--- src/rtl/dmem_arbiter.sv ---
// Two-master arbiter for the data-memory/IO bus: CPU (M0, priority) and a req/gnt secondary master (M1).
// Optional macro STARVE_GUARD_EN adds a hold counter that forces M1 in after MAX_HOLD contended cycles.
module dmem_arbiter #(
  parameter int unsigned ADDR_W   = 32,
  parameter int unsigned DATA_W   = 32,
  parameter int unsigned MAX_HOLD = 8,
  parameter int unsigned MAX_LOCK = 16
) (
  input  logic              clk,
  input  logic              rst,
  input  logic              m0_ce,
  input  logic              m0_we,
  input  logic [ADDR_W-1:0] m0_addr,
  input  logic [DATA_W-1:0] m0_wdata,
  output logic [DATA_W-1:0] m0_rdata,
  output logic              m0_stall,
  input  logic              m1_req,
  input  logic              m1_we,
  input  logic              m1_lock,
  input  logic [ADDR_W-1:0] m1_addr,
  input  logic [DATA_W-1:0] m1_wdata,
  output logic              m1_gnt,
  output logic [DATA_W-1:0] m1_rdata,
  output logic              bus_ce,
  output logic              bus_we,
  output logic [ADDR_W-1:0] bus_addr,
  output logic [DATA_W-1:0] bus_wdata,
  input  logic [DATA_W-1:0] bus_rdata,
  output logic              owner
);

  localparam int unsigned LOCK_W = $clog2(MAX_LOCK) + 1;

  if (MAX_HOLD < 2 || MAX_LOCK < 2) begin : g_param_check
    $error("dmem_arbiter: MAX_HOLD and MAX_LOCK must be >= 2");
  end

  typedef enum logic {
    OWN_M0 = 1'b0,
    OWN_M1 = 1'b1
  } own_e;

  own_e              owner_q;
  logic [LOCK_W-1:0] lock_cnt_q;
  logic              own_m1;
  logic              starve;
  logic              lock_max;
  logic              take_m1;
  logic              release_m1;

  assign own_m1   = (owner_q == OWN_M1);
  assign lock_max = (lock_cnt_q == LOCK_W'(MAX_LOCK - 1));

  // M1 enters on an idle CPU cycle (or when the CPU has hogged the bus too long)
  assign take_m1    = m1_req && (!m0_ce || starve);
  // M1 leaves when done, after a single unlocked access, or when its lock budget runs out
  assign release_m1 = !m1_req || (m0_ce && (!m1_lock || lock_max));

`ifdef STARVE_GUARD_EN
  localparam int unsigned HOLD_W = $clog2(MAX_HOLD) + 1;

  logic [HOLD_W-1:0] hold_cnt_q;

  assign starve = (hold_cnt_q == HOLD_W'(MAX_HOLD - 1));

  // Counts contended cycles that M0 keeps the bus while M1 waits
  always_ff @(posedge clk) begin
    if (rst) begin
      hold_cnt_q <= '0;
    end else if (own_m1 || !m1_req || take_m1) begin
      hold_cnt_q <= '0;
    end else if (!starve) begin
      hold_cnt_q <= hold_cnt_q + HOLD_W'(1);
    end
  end
`else
  assign starve = 1'b0;
`endif

  // Ownership state and M1 burst-length counter
  always_ff @(posedge clk) begin
    if (rst) begin
      owner_q    <= OWN_M0;
      lock_cnt_q <= '0;
    end else begin
      case (owner_q)
        OWN_M0: begin
          lock_cnt_q <= '0;
          if (take_m1) begin
            owner_q <= OWN_M1;
          end
        end
        OWN_M1: begin
          if (release_m1) begin
            owner_q    <= OWN_M0;
            lock_cnt_q <= '0;
          end else if (m0_ce) begin
            lock_cnt_q <= lock_cnt_q + LOCK_W'(1);
          end
        end
        default: begin
          owner_q    <= OWN_M0;
          lock_cnt_q <= '0;
        end
      endcase
    end
  end

  // Datapath steering follows the ownership register combinationally
  assign bus_ce    = own_m1 ? m1_req   : m0_ce;
  assign bus_we    = own_m1 ? m1_we    : m0_we;
  assign bus_addr  = own_m1 ? m1_addr  : m0_addr;
  assign bus_wdata = own_m1 ? m1_wdata : m0_wdata;
  assign m0_rdata  = own_m1 ? '0 : bus_rdata;
  assign m1_rdata  = own_m1 ? bus_rdata : '0;
  assign m0_stall  = own_m1 && m0_ce;
  assign m1_gnt    = own_m1 && m1_req;
  assign owner     = own_m1;

endmodule

--- config.mk ---
export PLATFORM = asap7
export DESIGN_NAME = dmem_arbiter
export DESIGN_NICKNAME = d
export VERILOG_FILES = /design/src/rtl/dmem_arbiter.sv
export SDC_FILE = /design/constraint.sdc
export NUM_CORES = 1
export LEC_CHECK = 0
export ABC_AREA = 1
export BUFFER_PORTS_ARGS = -buffer_cell BUFx2_ASAP7_75t_R
export CORE_AREA = 1.5 1.5 10.8 11
export CORNER = TC
export DETAILED_ROUTE_END_ITERATION = 12
export DIE_AREA = 0 0 12.3 12.5
export GPL_TIMING_DRIVEN = 0
export PLACE_DENSITY = 0.79
export SYNTH_ARGS = -nofsm -noshare
export SYNTH_HDL_FRONTEND = slang
export SYNTH_SLANG_ARGS = --single-unit
export TNS_END_PERCENT = 1
--- constraint.sdc ---
# times in ps, capacitances in fF
create_clock -name clk -period 180 [get_ports clk]
set_input_delay 18 -clock clk [delete_from_list [all_inputs] [get_ports clk]]
set_output_delay 18 -clock clk [all_outputs]
set_load 5 [all_outputs]
Word level (Yosys, flattened, before mapping) --
Cells that the tools add are included.
Word-level totals: bits in registers 6, output and inout bits 133
Cells by class: add/sub/neg operators 1, equality and inequality tests 2, multiplexer cells 12, bitwise logic cells 1, reductions and logical operators 9
Operator list (number):
- 32-bit two-way mux | 4
- 5-bit two-way mux | 2
- 5-bit one-hot mux with 2 select lines | 1
- 5-bit by 1-bit adder with 5-bit output, second input constant | 1
- 5-bit by 4-bit equality test with 1-bit output, second input constant | 1
- 1-bit logical AND | 4
- 1-bit two-way mux | 4
- 1-bit zero test | 3
- 3-bit by 2-bit inequality test with 1-bit output, second input constant | 1
- 1-bit logical OR | 2
- 1-bit one-hot mux with 2 select lines | 1
- 1-bit inverter | 1

Logic depth before layout (Yosys ltp) --
Gate-level depths: netlist of run 1.
depth after elaboration 6, depth in mapped cells 6, gate-level depth less buffers 6

Worst setup path before layout of run 1 --
Ideal clock, no wire load.
path kind register to output, start register owner_q (netlist: owner), end output port bus_wdata[25], data arrival time 185.0 ps, required time 162.0 ps, path slack -23.0 ps, stages on the path, launching flop included 5, buffers on the path 2, cells stage by stage DFFHQNx1 -> BUFx3 -> BUFx2 -> AND2x2 -> AO21x1
On the way: word-level cells in the longest chain between the ends 1
RTL lines:
- start, declared | line 43 | own_e owner_q;
- start signal, assigned | line 83 | owner_q <= OWN_M0;
- start signal, assigned | line 90 | owner_q <= OWN_M1;
- start signal, assigned | line 95 | owner_q <= OWN_M0;
- 32-bit two-way mux | line 113 | assign bus_wdata = own_m1 ? m1_wdata : m0_wdata;
- end, declared | line 27 | output logic [DATA_W-1:0] bus_wdata,
Every way passes these cells.

Final worst setup path of run 1 --
start register owner_q (netlist: owner), end output port bus_addr[21]
On the way: word-level cells in the longest chain between the ends 1
RTL lines:
- 32-bit two-way mux | line 112 | assign bus_addr = own_m1 ? m1_addr : m0_addr;
- end, declared | line 26 | output logic [ADDR_W-1:0] bus_addr,
Every way passes these cells.

==> run_summary.xml, run 1 <==
<?xml version="1.0" encoding="UTF-8"?>
<metrics>
  <group name="min_path">
    <metric name="holdCritStartpoint" unit="">rst</metric>
    <metric name="min-delay-path-class" unit="">in -&gt; reg</metric>
  </group>
  <group name="placed_design">
    <metric name="pre_cts_slack" unit="ps">-51.63</metric>
    <metric name="dp.final_hpwl" unit="mm">1.261</metric>
    <metric name="io_buffer_count" unit="">299</metric>
    <metric name="place_congestion" unit="">0.5922</metric>
    <metric name="cell_area_after_placement" unit="um^2">49.09</metric>
    <metric name="placedCellCount" unit="">622</metric>
  </group>
  <group name="cts">
    <metric name="clock_tree_from_tritoncts" unit="">done</metric>
    <metric name="clockBufferDepth" unit="">2</metric>
    <metric name="clock_latency" unit="ps">36</metric>
    <metric name="numClockSinks" unit="">6</metric>
    <metric name="clock_transition_at_path_regs" unit="ps">12</metric>
    <metric name="htree_num_levels" unit="">1</metric>
    <metric name="cts_root_buffer" unit="">BUFx2</metric>
    <metric name="cts_inserted_buffers" unit="">3</metric>
  </group>
  <group name="route">
    <metric name="drt_iter0_markers" unit="">36</metric>
    <metric name="detail_route.wl_per_cell" unit="um">2.367</metric>
    <metric name="drt.antenna.violating_nets" unit="">0</metric>
    <metric name="detail_routed_via_count_per_cell" unit="">5.750</metric>
    <metric name="m3_wirelength" unit="um">600</metric>
    <metric name="dr_wl_m4" unit="um">277</metric>
    <metric name="highest-signal-layer" unit="">M6</metric>
    <metric name="num_vias" unit="">3634</metric>
    <metric name="drt-pass1-iter-count" unit="">4</metric>
    <metric name="routed_wl" unit="mm">1.496</metric>
    <metric name="route.detailed.drc" unit="">0</metric>
    <metric name="m2_length" unit="um">423</metric>
  </group>
  <group name="setup_path">
    <metric name="worstReg2RegStart" unit="">owner$_SDFF_PP0_</metric>
    <metric name="crit_path_max_fanout" unit="">10</metric>
    <metric name="worstSetupPathType" unit="">reg -&gt; out</metric>
    <metric name="worstSetupEndpointType" unit="">output port</metric>
    <metric name="crit_start_category" unit="">flip-flop</metric>
    <metric name="crit_required" unit="ps">162</metric>
    <metric name="worstPathArrival" unit="ps">233</metric>
    <metric name="critPathLaunch" unit="">owner$_SDFF_PP0_</metric>
  </group>
  <group name="synthesis">
    <metric name="mappedNetlistArea" unit="um^2">23.59</metric>
    <metric name="synth.ff_latch_count" unit="">6</metric>
    <metric name="synth-seq-area-share" unit="">0.07417</metric>
    <metric name="yosys.area.top_type" unit="">AND2x2</metric>
    <metric name="synth.top_cells.by_count" unit="">130 x AND2x2, 66 x AO21x1, 17 x BUFx2</metric>
    <metric name="synth_cell_type_count" unit="">19</metric>
    <metric name="yosys_warnings" unit="">1</metric>
    <metric name="synth_fp_nets" unit="">422</metric>
    <metric name="synth_top_cells_by_area" unit="">AND2x2 48%, AO21x1 24%, DFFHQNx1 7.4%</metric>
    <metric name="post_synth_inst_count" unit="">255</metric>
    <metric name="post-synth-top-count-cell" unit="">AND2x2</metric>
    <metric name="mapped_avg_cell_area" unit="um^2">0.09251</metric>
    <metric name="area_share_of_the_leading_cell_type_in_the_synthesized_netlist" unit="">0.4821</metric>
    <metric name="synth-main-ff-cell" unit="">DFFHQNx1</metric>
    <metric name="async_reset_ff_frac" unit="">0</metric>
  </group>
  <group name="job">
    <metric name="cap_violations" unit="">0</metric>
  </group>
  <group name="status">
    <metric name="outcome" unit="">finished with violations</metric>
    <metric name="violations" unit="">setup timing</metric>
  </group>
  <group name="power_and_ir_drop">
    <metric name="power.sequential.fraction" unit="">0.079</metric>
    <metric name="p_clk_frac" unit="">0.060</metric>
    <metric name="peakVddDrop" unit="uV">2757</metric>
    <metric name="power.share.switching" unit="">0.4046</metric>
    <metric name="power-per-cell-area" unit="nW/um^2">8605</metric>
    <metric name="switching_power" unit="W">0.0002087</metric>
    <metric name="combPwrFrac" unit="">0.861</metric>
    <metric name="cell_internal_pwr" unit="W">0.0003070</metric>
    <metric name="static-leakage-power" unit="nW">72.47</metric>
  </group>
  <group name="timing">
    <metric name="timing_worst_slew_pin_value" unit="ps">52.14</metric>
    <metric name="timing.fmax" unit="GHz">3.990</metric>
    <metric name="crit_path_time_final" unit="ps">250.6</metric>
    <metric name="finalWorstSetupSlack" unit="ps">-70.62</metric>
    <metric name="setup_skew" unit="ps">1.524</metric>
    <metric name="finalCritPeriodShare" unit="">1.392</metric>
    <metric name="hold_ws" unit="ps">12.15</metric>
    <metric name="maxSlewHeadroom" unit="">0.8371</metric>
    <metric name="rsz0062_at_grt" unit="">yes</metric>
    <metric name="finalMaxSlewViolations" unit="">0</metric>
    <metric name="timing.final.hold_violations" unit="">0</metric>
    <metric name="finalSetupViolCount" unit="">138</metric>
  </group>
  <group name="layout">
    <metric name="synthToLayoutAreaGrowth" unit="%">154.1</metric>
    <metric name="post_route_cells_drive_above_1_share" unit="">0.9468</metric>
    <metric name="fillerInstances" unit="">409</metric>
    <metric name="instances_no_fill" unit="">632</metric>
    <metric name="final_net_count" unit="">733</metric>
    <metric name="antenna_diodes" unit="">0</metric>
    <metric name="postLayoutCellArea" unit="um^2">59.94</metric>
  </group>
  <group name="floorplanning">
    <metric name="die-height" unit="um">12.50</metric>
    <metric name="chipWidth" unit="um">12.30</metric>
    <metric name="start_util" unit="">0.2767</metric>
    <metric name="dieArea" unit="um^2">153.8</metric>
    <metric name="coreArea" unit="um^2">85.26</metric>
    <metric name="floorplan.rows" unit="">34</metric>
    <metric name="floorplan.io_pins" unit="">300</metric>
  </group>
  <group name="global_route">
    <metric name="grt_pass1_wl" unit="mm">2.138</metric>
    <metric name="grt_pass1_vias" unit="">3920</metric>
    <metric name="grt_usage" unit="">0.1112</metric>
    <metric name="pin_count_of_the_biggest_net_entering_global_routing" unit="">11</metric>
    <metric name="globalRouteOverflowTotal" unit="">0</metric>
  </group>
</metrics>
## power by group through the flow
stage	Combinational, W	Sequential [W]	Clock [W]
2_1_floorplan	0.000217	0.0000418	0
3_3_place_gp	0.000352	0.0000418	0
3_5_place_dp	0.000355	0.0000419	0
4_1_cts	0.000426	0.0000409	0.0000314
5_1_grt	0.000457	0.0000409	0.0000340
6_report	0.000444	0.0000409	0.0000307
## cells by family after synthesis
kind of cell    after synthesis  share of synthesized area
flops                         6                    0.07417
buf+inv                      27                    0.08035
xor+xnor                      3                    0.02163
simple gates                147                     0.5501
compound gates               72                     0.2738
## final cells by class
| type | count | area, um^2 | share of cell area |
|---|---|---|---|
| clock buffers | 3 | 0.2187 | 0.003649 |
| multi-input cells | 222 | 22.02 | 0.3673 |
| well taps | 68 | 1.983 | 0.03308 |
| flip-flops and latches | 6 | 1.750 | 0.02919 |
| inverters | 6 | 0.3208 | 0.005351 |
| repair buffers | 306 | 30.15 | 0.5030 |
| plain buffers | 21 | 3.499 | 0.05838 |
## path summary, 6_finish.rpt
check | slack, ps | to | cells after the start
max | -71 | bus_addr[21] | 5
min | 12 | lock_cnt_q[4]$_SDFFE_PP0P_ | 3
max reg2reg | -25 | lock_cnt_q[2]$_SDFFE_PP0P_ | 6
min reg2reg | 61 | lock_cnt_q[0]$_SDFFE_PP0P_ | 1
## stage by stage
step	utilization	TNS [ps]	total power [W]
floorplan	-	-1397	0.0002584
global placement	0.5758	-5082	0.0003942
detailed placement	0.5758	-5196	0.0003966
CTS	0.6789	-8435	0.0004982
global route	0.7030	-9618	0.0005321
finish	0.7030	-8246	0.0005158
## placed cells by master (no fill, tap or decap), types with 4 or more instances in the layout
master    synthesis  routed
BUFx2            17     173
AND2x2          130     112
BUFx6f            0      98
AO21x2            0      65
BUFx3             4      32
BUFx4f            0      20
AND2x4            0      18
BUFx12f           0       7
NAND2x1           6       6
DFFHQNx1          6       6
NOR2x1            6       5
INVx1             4       4
AOI21x1           4       4
## layer usage
layer  up-vias  GRT usage
M1        1428          -
M2        1651     0.1809
M3         385     0.2103
M4         168    0.09067
M5           2    0.06866
M6           0  0.0008170
M7           -          0
## state kept, by name, indices dropped and copies added (netlist names)
| signal | flops |
|---|---|
| lock_cnt_q | 5 |
| owner | 1 |
## critical path, cell delays in order (launching register included)
cell,delay (ps)
DFFHQNx1,68
BUFx6f,33
BUFx6f,23
AND2x2,21
AO21x2,26
BUFx4f,22
## timing repair
action,CTS,global route
endpoints found under the setup margin,136,139
cloned,1,0
setup buffers,5,0
pin swaps,3,10
gates resized for setup,324,57
hold buffers,1,0
hold endpoints to repair,1,0
No activity file was read; power rests on OpenSTA's default activity.
==> inputs of run 2 (changes only) <==
--- a/config.mk
+++ b/config.mk
@@ -7,12 +7,12 @@
 export LEC_CHECK = 0
 export ABC_AREA = 1
 export BUFFER_PORTS_ARGS = -buffer_cell BUFx2_ASAP7_75t_R
-export CORE_AREA = 1.5 1.5 10.8 11
+export CORE_AREA = 1.5 1.5 10.4 10.6
 export CORNER = TC
 export DETAILED_ROUTE_END_ITERATION = 12
-export DIE_AREA = 0 0 12.3 12.5
+export DIE_AREA = 0 0 11.9 12.1
 export GPL_TIMING_DRIVEN = 0
-export PLACE_DENSITY = 0.79
+export PLACE_DENSITY = 0.82
 export SYNTH_ARGS = -nofsm -noshare
 export SYNTH_HDL_FRONTEND = slang
 export SYNTH_SLANG_ARGS = --single-unit
==> constraint.sdc (replaced) <==
# times in ps, capacitances in fF
create_clock -name clk -period 270 [get_ports clk]
set_input_delay 27 -clock clk [delete_from_list [all_inputs] [get_ports clk]]
set_output_delay 27 -clock clk [all_outputs]
set_load 5 [all_outputs]
==> run_summary.xml, run 2 (synthesis results as in run 1) <==
<?xml version="1.0" encoding="UTF-8"?>
<metrics>
  <group name="status">
    <metric name="outcome" unit="">completed</metric>
  </group>
  <group name="setup_path">
    <metric name="cp_cell_sequence" unit="">BUFx6f -&gt; BUFx3 -&gt; AND2x2 -&gt; AO21x1 -&gt; BUFx2</metric>
    <metric name="worstSetupPathType" unit="">reg -&gt; out</metric>
    <metric name="crit_start_category" unit="">flip-flop</metric>
    <metric name="worstSetupEndpointType" unit="">output port</metric>
    <metric name="crit_path_max_incr_delay" unit="ps">76</metric>
    <metric name="crit_required" unit="ps">243</metric>
    <metric name="worst_path_max_delay_cell" unit="">DFFHQNx2</metric>
    <metric name="crit_path_max_fanout" unit="">10</metric>
    <metric name="worstPathArrival" unit="ps">239</metric>
  </group>
  <group name="route">
    <metric name="drt_iter0_markers" unit="">26</metric>
    <metric name="routed_wl" unit="mm">1.371</metric>
    <metric name="drt-pass1-iter-count" unit="">3</metric>
    <metric name="drt.antenna.violating_nets" unit="">0</metric>
    <metric name="route.detailed.drc" unit="">0</metric>
    <metric name="detail_route.wl_per_cell" unit="um">2.190</metric>
    <metric name="num_vias" unit="">3501</metric>
    <metric name="detail_routed_via_count_per_cell" unit="">5.593</metric>
  </group>
  <group name="floorplanning">
    <metric name="chipWidth" unit="um">11.90</metric>
    <metric name="floorplan.rows" unit="">33</metric>
    <metric name="die-height" unit="um">12.10</metric>
    <metric name="start_util" unit="">0.2990</metric>
    <metric name="dieArea" unit="um^2">144.0</metric>
    <metric name="floorplan.io_pins" unit="">300</metric>
    <metric name="coreArea" unit="um^2">78.91</metric>
  </group>
  <group name="cts">
    <metric name="ctsHoldBuffers" unit="">0</metric>
    <metric name="numClockSinks" unit="">6</metric>
    <metric name="clock_tree_from_tritoncts" unit="">done</metric>
    <metric name="clock_transition_at_path_regs" unit="ps">13</metric>
    <metric name="cts_inserted_buffers" unit="">3</metric>
    <metric name="clock_latency" unit="ps">36</metric>
    <metric name="htree_num_levels" unit="">1</metric>
    <metric name="clockBufferDepth" unit="">2</metric>
    <metric name="cts_root_buffer" unit="">BUFx2</metric>
  </group>
  <group name="placed_design">
    <metric name="place_congestion" unit="">0.5984</metric>
    <metric name="io_buffer_count" unit="">299</metric>
    <metric name="placedCellCount" unit="">620</metric>
    <metric name="dp.final_hpwl" unit="mm">1.254</metric>
  </group>
  <group name="global_route">
    <metric name="pin_count_of_the_biggest_net_entering_global_routing" unit="">11</metric>
    <metric name="grt_pass1_vias" unit="">3508</metric>
    <metric name="globalRouteOverflowTotal" unit="">0</metric>
    <metric name="grt_usage" unit="">0.1050</metric>
    <metric name="grt_pass1_wl" unit="mm">1.911</metric>
  </group>
  <group name="power_and_ir_drop">
    <metric name="p_clk_frac" unit="">0.073</metric>
    <metric name="static-leakage-power" unit="nW">49.06</metric>
    <metric name="peakVddDrop" unit="uV">1148</metric>
    <metric name="power.sequential.fraction" unit="">0.097</metric>
    <metric name="combPwrFrac" unit="">0.830</metric>
    <metric name="cell_internal_pwr" unit="W">0.0001559</metric>
    <metric name="switching_power" unit="W">0.0001276</metric>
    <metric name="power-per-cell-area" unit="nW/um^2">5770</metric>
    <metric name="power.share.switching" unit="">0.4501</metric>
  </group>
  <group name="timing">
    <metric name="hold_ws" unit="ps">4.515</metric>
    <metric name="timing.fmax" unit="GHz">3.757</metric>
    <metric name="timing.final.hold_violations" unit="">0</metric>
    <metric name="maxSlewHeadroom" unit="">0.8512</metric>
    <metric name="finalMaxSlewViolations" unit="">0</metric>
    <metric name="finalSetupViolCount" unit="">0</metric>
    <metric name="rsz0062_at_grt" unit="">yes</metric>
    <metric name="timing_worst_slew_pin_value" unit="ps">47.60</metric>
    <metric name="finalCritPeriodShare" unit="">0.9858</metric>
    <metric name="setup_skew" unit="ps">1.947</metric>
    <metric name="final.setup.tns" unit="ps">0</metric>
    <metric name="crit_path_time_final" unit="ps">266.2</metric>
  </group>
  <group name="layout">
    <metric name="synthToLayoutAreaGrowth" unit="%">108.3</metric>
    <metric name="mostFrequentLayoutCells" unit="">258 x BUFx2, 130 x AND2x2, 66 x AO21x1, 57 x BUFx3, 7 x BUFx4f</metric>
    <metric name="largest_reg_flops" unit="">5</metric>
    <metric name="commonest_non_fill_non_tap_cell_in_the_layout" unit="">BUFx2</metric>
    <metric name="final_net_count" unit="">729</metric>
    <metric name="instances_no_fill" unit="">626</metric>
    <metric name="post_route_cells_drive_above_1_share" unit="">0.8286</metric>
    <metric name="largest-register" unit="">lock_cnt_q</metric>
    <metric name="antenna_diodes" unit="">0</metric>
    <metric name="utilization" unit="">0.6227</metric>
  </group>
  <group name="job">
    <metric name="cap_violations" unit="">0</metric>
  </group>
  <group name="min_path">
    <metric name="min-delay-path-class" unit="">in -&gt; reg</metric>
  </group>
</metrics>
[run 2: changes by cell type in the layout (fill, tap and decap cells not counted), sizes merged]
cell,delta
BUF,-4
[run 2: metrics by stage]
| stage | worst slack [ps] | total power, W | instance area, um^2 |
|---|---|---|---|
| 2_1_floorplan | 57.98 | 0.0001621 | 23.59 |
| 6_report | 3.830 | 0.0002835 | 49.13 |
| 4_1_cts | -0.9251 | 0.0002758 | 47.81 |
| 3_5_place_dp | 26.07 | 0.0002541 | 47.31 |
| 3_3_place_gp | 25.17 | 0.0002526 | 47.31 |
| 5_1_grt | -4.547 | 0.0002931 | 49.13 |
[run 2: power groups by stage]
stage / clock [W] / sequential, W / combinational (W)
6_report: 0.0000208 / 0.0000274 / 0.000235
4_1_cts: 0.0000208 / 0.0000272 / 0.000228
5_1_grt: 0.0000228 / 0.0000274 / 0.000243
3_3_place_gp: 0 / 0.0000279 / 0.000225
2_1_floorplan: 0 / 0.0000279 / 0.000134
3_5_place_dp: 0 / 0.0000279 / 0.000226
[run 2: critical path: cells and delay by family (launching register included)]
family                 cells  cell delay [ps]
AOI/OAI and AO/OA          1               22
buffers and inverters      3               80
DFF                        1               76
and+or+nand+nor            1               23
[run 2: what timing repair did]
action	4_1_cts	5_1_grt
setup buffers	1	1
resized for setup	5	69
setup endpoints to repair	76	94
cloned	0	1
[run 2: layout make-up]
type                            count  area (um^2)
Tap cell                           66        1.925
Multi-Input combinational cell    222        19.95
Inverter                            6       0.3062
Sequential cell                     6        1.764
Fill cell                         455        29.77
Buffer                             21        2.114
Timing Repair Buffer              302        22.86
Clock buffer                        3       0.2187
[run 2: path summary, 6_finish.rpt]
path | from | to | slack, ps | cells after the start
max | owner$_SDFF_PP0_ | bus_addr[30] | 4 | 5
min | rst | lock_cnt_q[4]$_SDFFE_PP0P_ | 5 | 2
max reg2reg | owner$_SDFF_PP0_ | lock_cnt_q[3]$_SDFFE_PP0P_ | 76 | 5
min reg2reg | lock_cnt_q[0]$_SDFFE_PP0P_ | lock_cnt_q[0]$_SDFFE_PP0P_ | 61 | 1
[run 2: metal layers]
| metal | wire length [um] | global-route usage | share of wire |
|---|---|---|---|
| M3 | 557 | 0.1957 | 0.41 |
| M2 | 385 | 0.1801 | 0.28 |
| M6 | 0 | 0 | 0 |
| M7 | 0 | 0 | 0 |
| M4 | 268 | 0.07758 | 0.20 |
| M5 | 160 | 0.06644 | 0.12 |
==> inputs of run 3 (changes only) <==
--- a/config.mk
+++ b/config.mk
@@ -9,10 +9,12 @@
 export BUFFER_PORTS_ARGS = -buffer_cell BUFx2_ASAP7_75t_R
 export CORE_AREA = 1.5 1.5 10.4 10.6
 export CORNER = TC
+export CTS_CLUSTER_SIZE = 28
 export DETAILED_ROUTE_END_ITERATION = 12
 export DIE_AREA = 0 0 11.9 12.1
 export GPL_TIMING_DRIVEN = 0
 export PLACE_DENSITY = 0.82
+export SLEW_MARGIN = 0
 export SYNTH_ARGS = -nofsm -noshare
 export SYNTH_HDL_FRONTEND = slang
 export SYNTH_SLANG_ARGS = --single-unit
==> constraint.sdc (replaced) <==
# times in ps, capacitances in fF
create_clock -name clk -period 300 [get_ports clk]
set_input_delay 30 -clock clk [delete_from_list [all_inputs] [get_ports clk]]
set_output_delay 30 -clock clk [all_outputs]
set_load 5 [all_outputs]
==> run_summary.xml, run 3 (synthesis results as in run 1) <==
<?xml version="1.0" encoding="UTF-8"?>
<metrics>
  <group name="status">
    <metric name="outcome" unit="">completed</metric>
  </group>
  <group name="setup_path">
    <metric name="crit_path_max_fanout" unit="">10</metric>
    <metric name="timing.reg2reg.worst_path_depth" unit="">4</metric>
    <metric name="worstPathArrival" unit="ps">257</metric>
    <metric name="ff2ff_setup_slack" unit="ps">107</metric>
    <metric name="crit_start_category" unit="">flip-flop</metric>
    <metric name="crit_required" unit="ps">270</metric>
    <metric name="worstSetupEndpointType" unit="">output port</metric>
    <metric name="worstSetupPathType" unit="">reg -&gt; out</metric>
  </group>
  <group name="route">
    <metric name="detail_route.wl_per_cell" unit="um">2.167</metric>
    <metric name="routed_wl" unit="mm">1.350</metric>
    <metric name="detail_routed_via_count_per_cell" unit="">5.629</metric>
    <metric name="route.detailed.drc" unit="">0</metric>
    <metric name="drt_iter0_markers" unit="">25</metric>
    <metric name="num_vias" unit="">3507</metric>
    <metric name="drt-pass1-iter-count" unit="">2</metric>
    <metric name="drt.antenna.violating_nets" unit="">0</metric>
  </group>
  <group name="floorplanning">
    <metric name="coreArea" unit="um^2">78.91</metric>
    <metric name="die-height" unit="um">12.10</metric>
    <metric name="floorplan.rows" unit="">33</metric>
    <metric name="chipWidth" unit="um">11.90</metric>
    <metric name="dieArea" unit="um^2">144.0</metric>
    <metric name="start_util" unit="">0.2990</metric>
    <metric name="floorplan.io_pins" unit="">300</metric>
  </group>
  <group name="cts">
    <metric name="ctsHoldBuffers" unit="">0</metric>
    <metric name="cts_setup_buffers" unit="">0</metric>
    <metric name="htree_num_levels" unit="">1</metric>
    <metric name="clock_latency" unit="ps">36</metric>
    <metric name="quantity_of_gates_resized_following_cts" unit="">0</metric>
    <metric name="cts_root_buffer" unit="">BUFx2</metric>
    <metric name="clock_tree_from_tritoncts" unit="">done</metric>
    <metric name="numClockSinks" unit="">6</metric>
    <metric name="clockBufferDepth" unit="">2</metric>
    <metric name="clock_transition_at_path_regs" unit="ps">13</metric>
    <metric name="cts_inserted_buffers" unit="">3</metric>
  </group>
  <group name="timing">
    <metric name="finalMaxSlewViolations" unit="">0</metric>
    <metric name="setup_skew" unit="ps">1.907</metric>
    <metric name="finalWorstSetupSlack" unit="ps">13.33</metric>
    <metric name="hold_ws" unit="ps">7.629</metric>
    <metric name="final.setup.tns" unit="ps">0</metric>
    <metric name="maxSlewHeadroom" unit="">0.8501</metric>
    <metric name="finalCritPeriodShare" unit="">0.9556</metric>
    <metric name="rsz0062_at_grt" unit="">no</metric>
    <metric name="finalSetupViolCount" unit="">0</metric>
    <metric name="timing_worst_slew_pin_value" unit="ps">47.96</metric>
    <metric name="timing.final.hold_violations" unit="">0</metric>
    <metric name="timing.fmax" unit="GHz">3.488</metric>
    <metric name="crit_path_time_final" unit="ps">286.7</metric>
  </group>
  <group name="layout">
    <metric name="commonest_non_fill_non_tap_cell_in_the_layout" unit="">BUFx2</metric>
    <metric name="largest_reg_flops" unit="">5</metric>
    <metric name="post_route_cells_drive_above_1_share" unit="">0.8259</metric>
    <metric name="final_net_count" unit="">726</metric>
    <metric name="antenna_diodes" unit="">0</metric>
    <metric name="instances_no_fill" unit="">623</metric>
    <metric name="utilization" unit="">0.6024</metric>
    <metric name="largest-register" unit="">lock_cnt_q</metric>
    <metric name="mostFrequentLayoutCells" unit="">319 x BUFx2, 130 x AND2x2, 66 x AO21x1</metric>
    <metric name="synthToLayoutAreaGrowth" unit="%">101.5</metric>
  </group>
  <group name="power_and_ir_drop">
    <metric name="power.sequential.fraction" unit="">0.100</metric>
    <metric name="p_clk_frac" unit="">0.076</metric>
    <metric name="cell_internal_pwr" unit="W">0.0001321</metric>
    <metric name="power-per-cell-area" unit="nW/um^2">5168</metric>
    <metric name="combPwrFrac" unit="">0.824</metric>
    <metric name="peakVddDrop" unit="uV">999.3</metric>
    <metric name="power.share.switching" unit="">0.4619</metric>
    <metric name="static-leakage-power" unit="nW">45.04</metric>
    <metric name="switching_power" unit="W">0.0001135</metric>
  </group>
  <group name="placed_design">
    <metric name="placedCellCount" unit="">620</metric>
    <metric name="pre_cts_slack" unit="ps">53.07</metric>
    <metric name="io_buffer_count" unit="">299</metric>
    <metric name="dp.final_hpwl" unit="mm">1.254</metric>
    <metric name="place_congestion" unit="">0.5984</metric>
  </group>
  <group name="global_route">
    <metric name="pin_count_of_the_biggest_net_entering_global_routing" unit="">11</metric>
    <metric name="grt_usage" unit="">0.1047</metric>
    <metric name="grt_pass1_vias" unit="">3502</metric>
    <metric name="grt_pass1_wl" unit="mm">1.907</metric>
    <metric name="globalRouteOverflowTotal" unit="">0</metric>
  </group>
  <group name="min_path">
    <metric name="min-delay-path-class" unit="">in -&gt; reg</metric>
    <metric name="timing.hold.worst_path_depth" unit="">2</metric>
  </group>
  <group name="job">
    <metric name="cap_violations" unit="">0</metric>
  </group>
</metrics>
[run 3: metrics by stage]
stage	cell area, um^2	power, W
after floorplan	23.59	0.0001459
after global placement	47.31	0.0002273
after detailed placement	47.31	0.0002287
after CTS	47.53	0.0002472
after global routing	47.53	0.0002543
final	47.53	0.0002456
[run 3: cell type report]
cell class                      instances  area (um^2)
Multi-Input combinational cell        222        19.95
Tap cell                               66        1.925
Buffer                                 21        1.589
Timing Repair Buffer                  299        21.80
Sequential cell                         6        1.750
Clock buffer                            3       0.2187
Fill cell                             454        31.38
Inverter                                6       0.3062
[run 3: critical path: stages, from the launching register on]
cell and delay (ps):
DFFHQNx1 66, INVx2 31, BUFx2 39, BUFx3 32
AND2x2 23, BUFx2 27
[run 3: worst paths after layout]
kind / startpoint / to
max: owner$_SDFF_PP0_ / m1_rdata[20]
min: rst / lock_cnt_q[4]$_SDFFE_PP0P_
max reg2reg: owner$_SDFF_PP0_ / owner$_SDFF_PP0_
min reg2reg: lock_cnt_q[0]$_SDFFE_PP0P_ / lock_cnt_q[0]$_SDFFE_PP0P_
[run 3: routing by layer]
layer | global-route usage | vias up | wire length (um)
M1 | - | 1415 | -
M2 | 0.1796 | 1573 | 377
M3 | 0.1949 | 352 | 539
M4 | 0.07758 | 167 | 269
M5 | 0.06644 | 0 | 163
M6 | 0 | 0 | 0
M7 | 0 | - | 0
[run 3: power by group through the flow]
| stage | combinational (W) | clock [W] | sequential [W] |
|---|---|---|---|
| after floorplan | 0.000121 | 0 | 0.0000251 |
| after global placement | 0.000202 | 0 | 0.0000251 |
| after detailed placement | 0.000204 | 0 | 0.0000251 |
| after CTS | 0.000204 | 0.0000187 | 0.0000245 |
| after global routing | 0.000209 | 0.0000205 | 0.0000244 |
| final | 0.000202 | 0.0000187 | 0.0000245 |
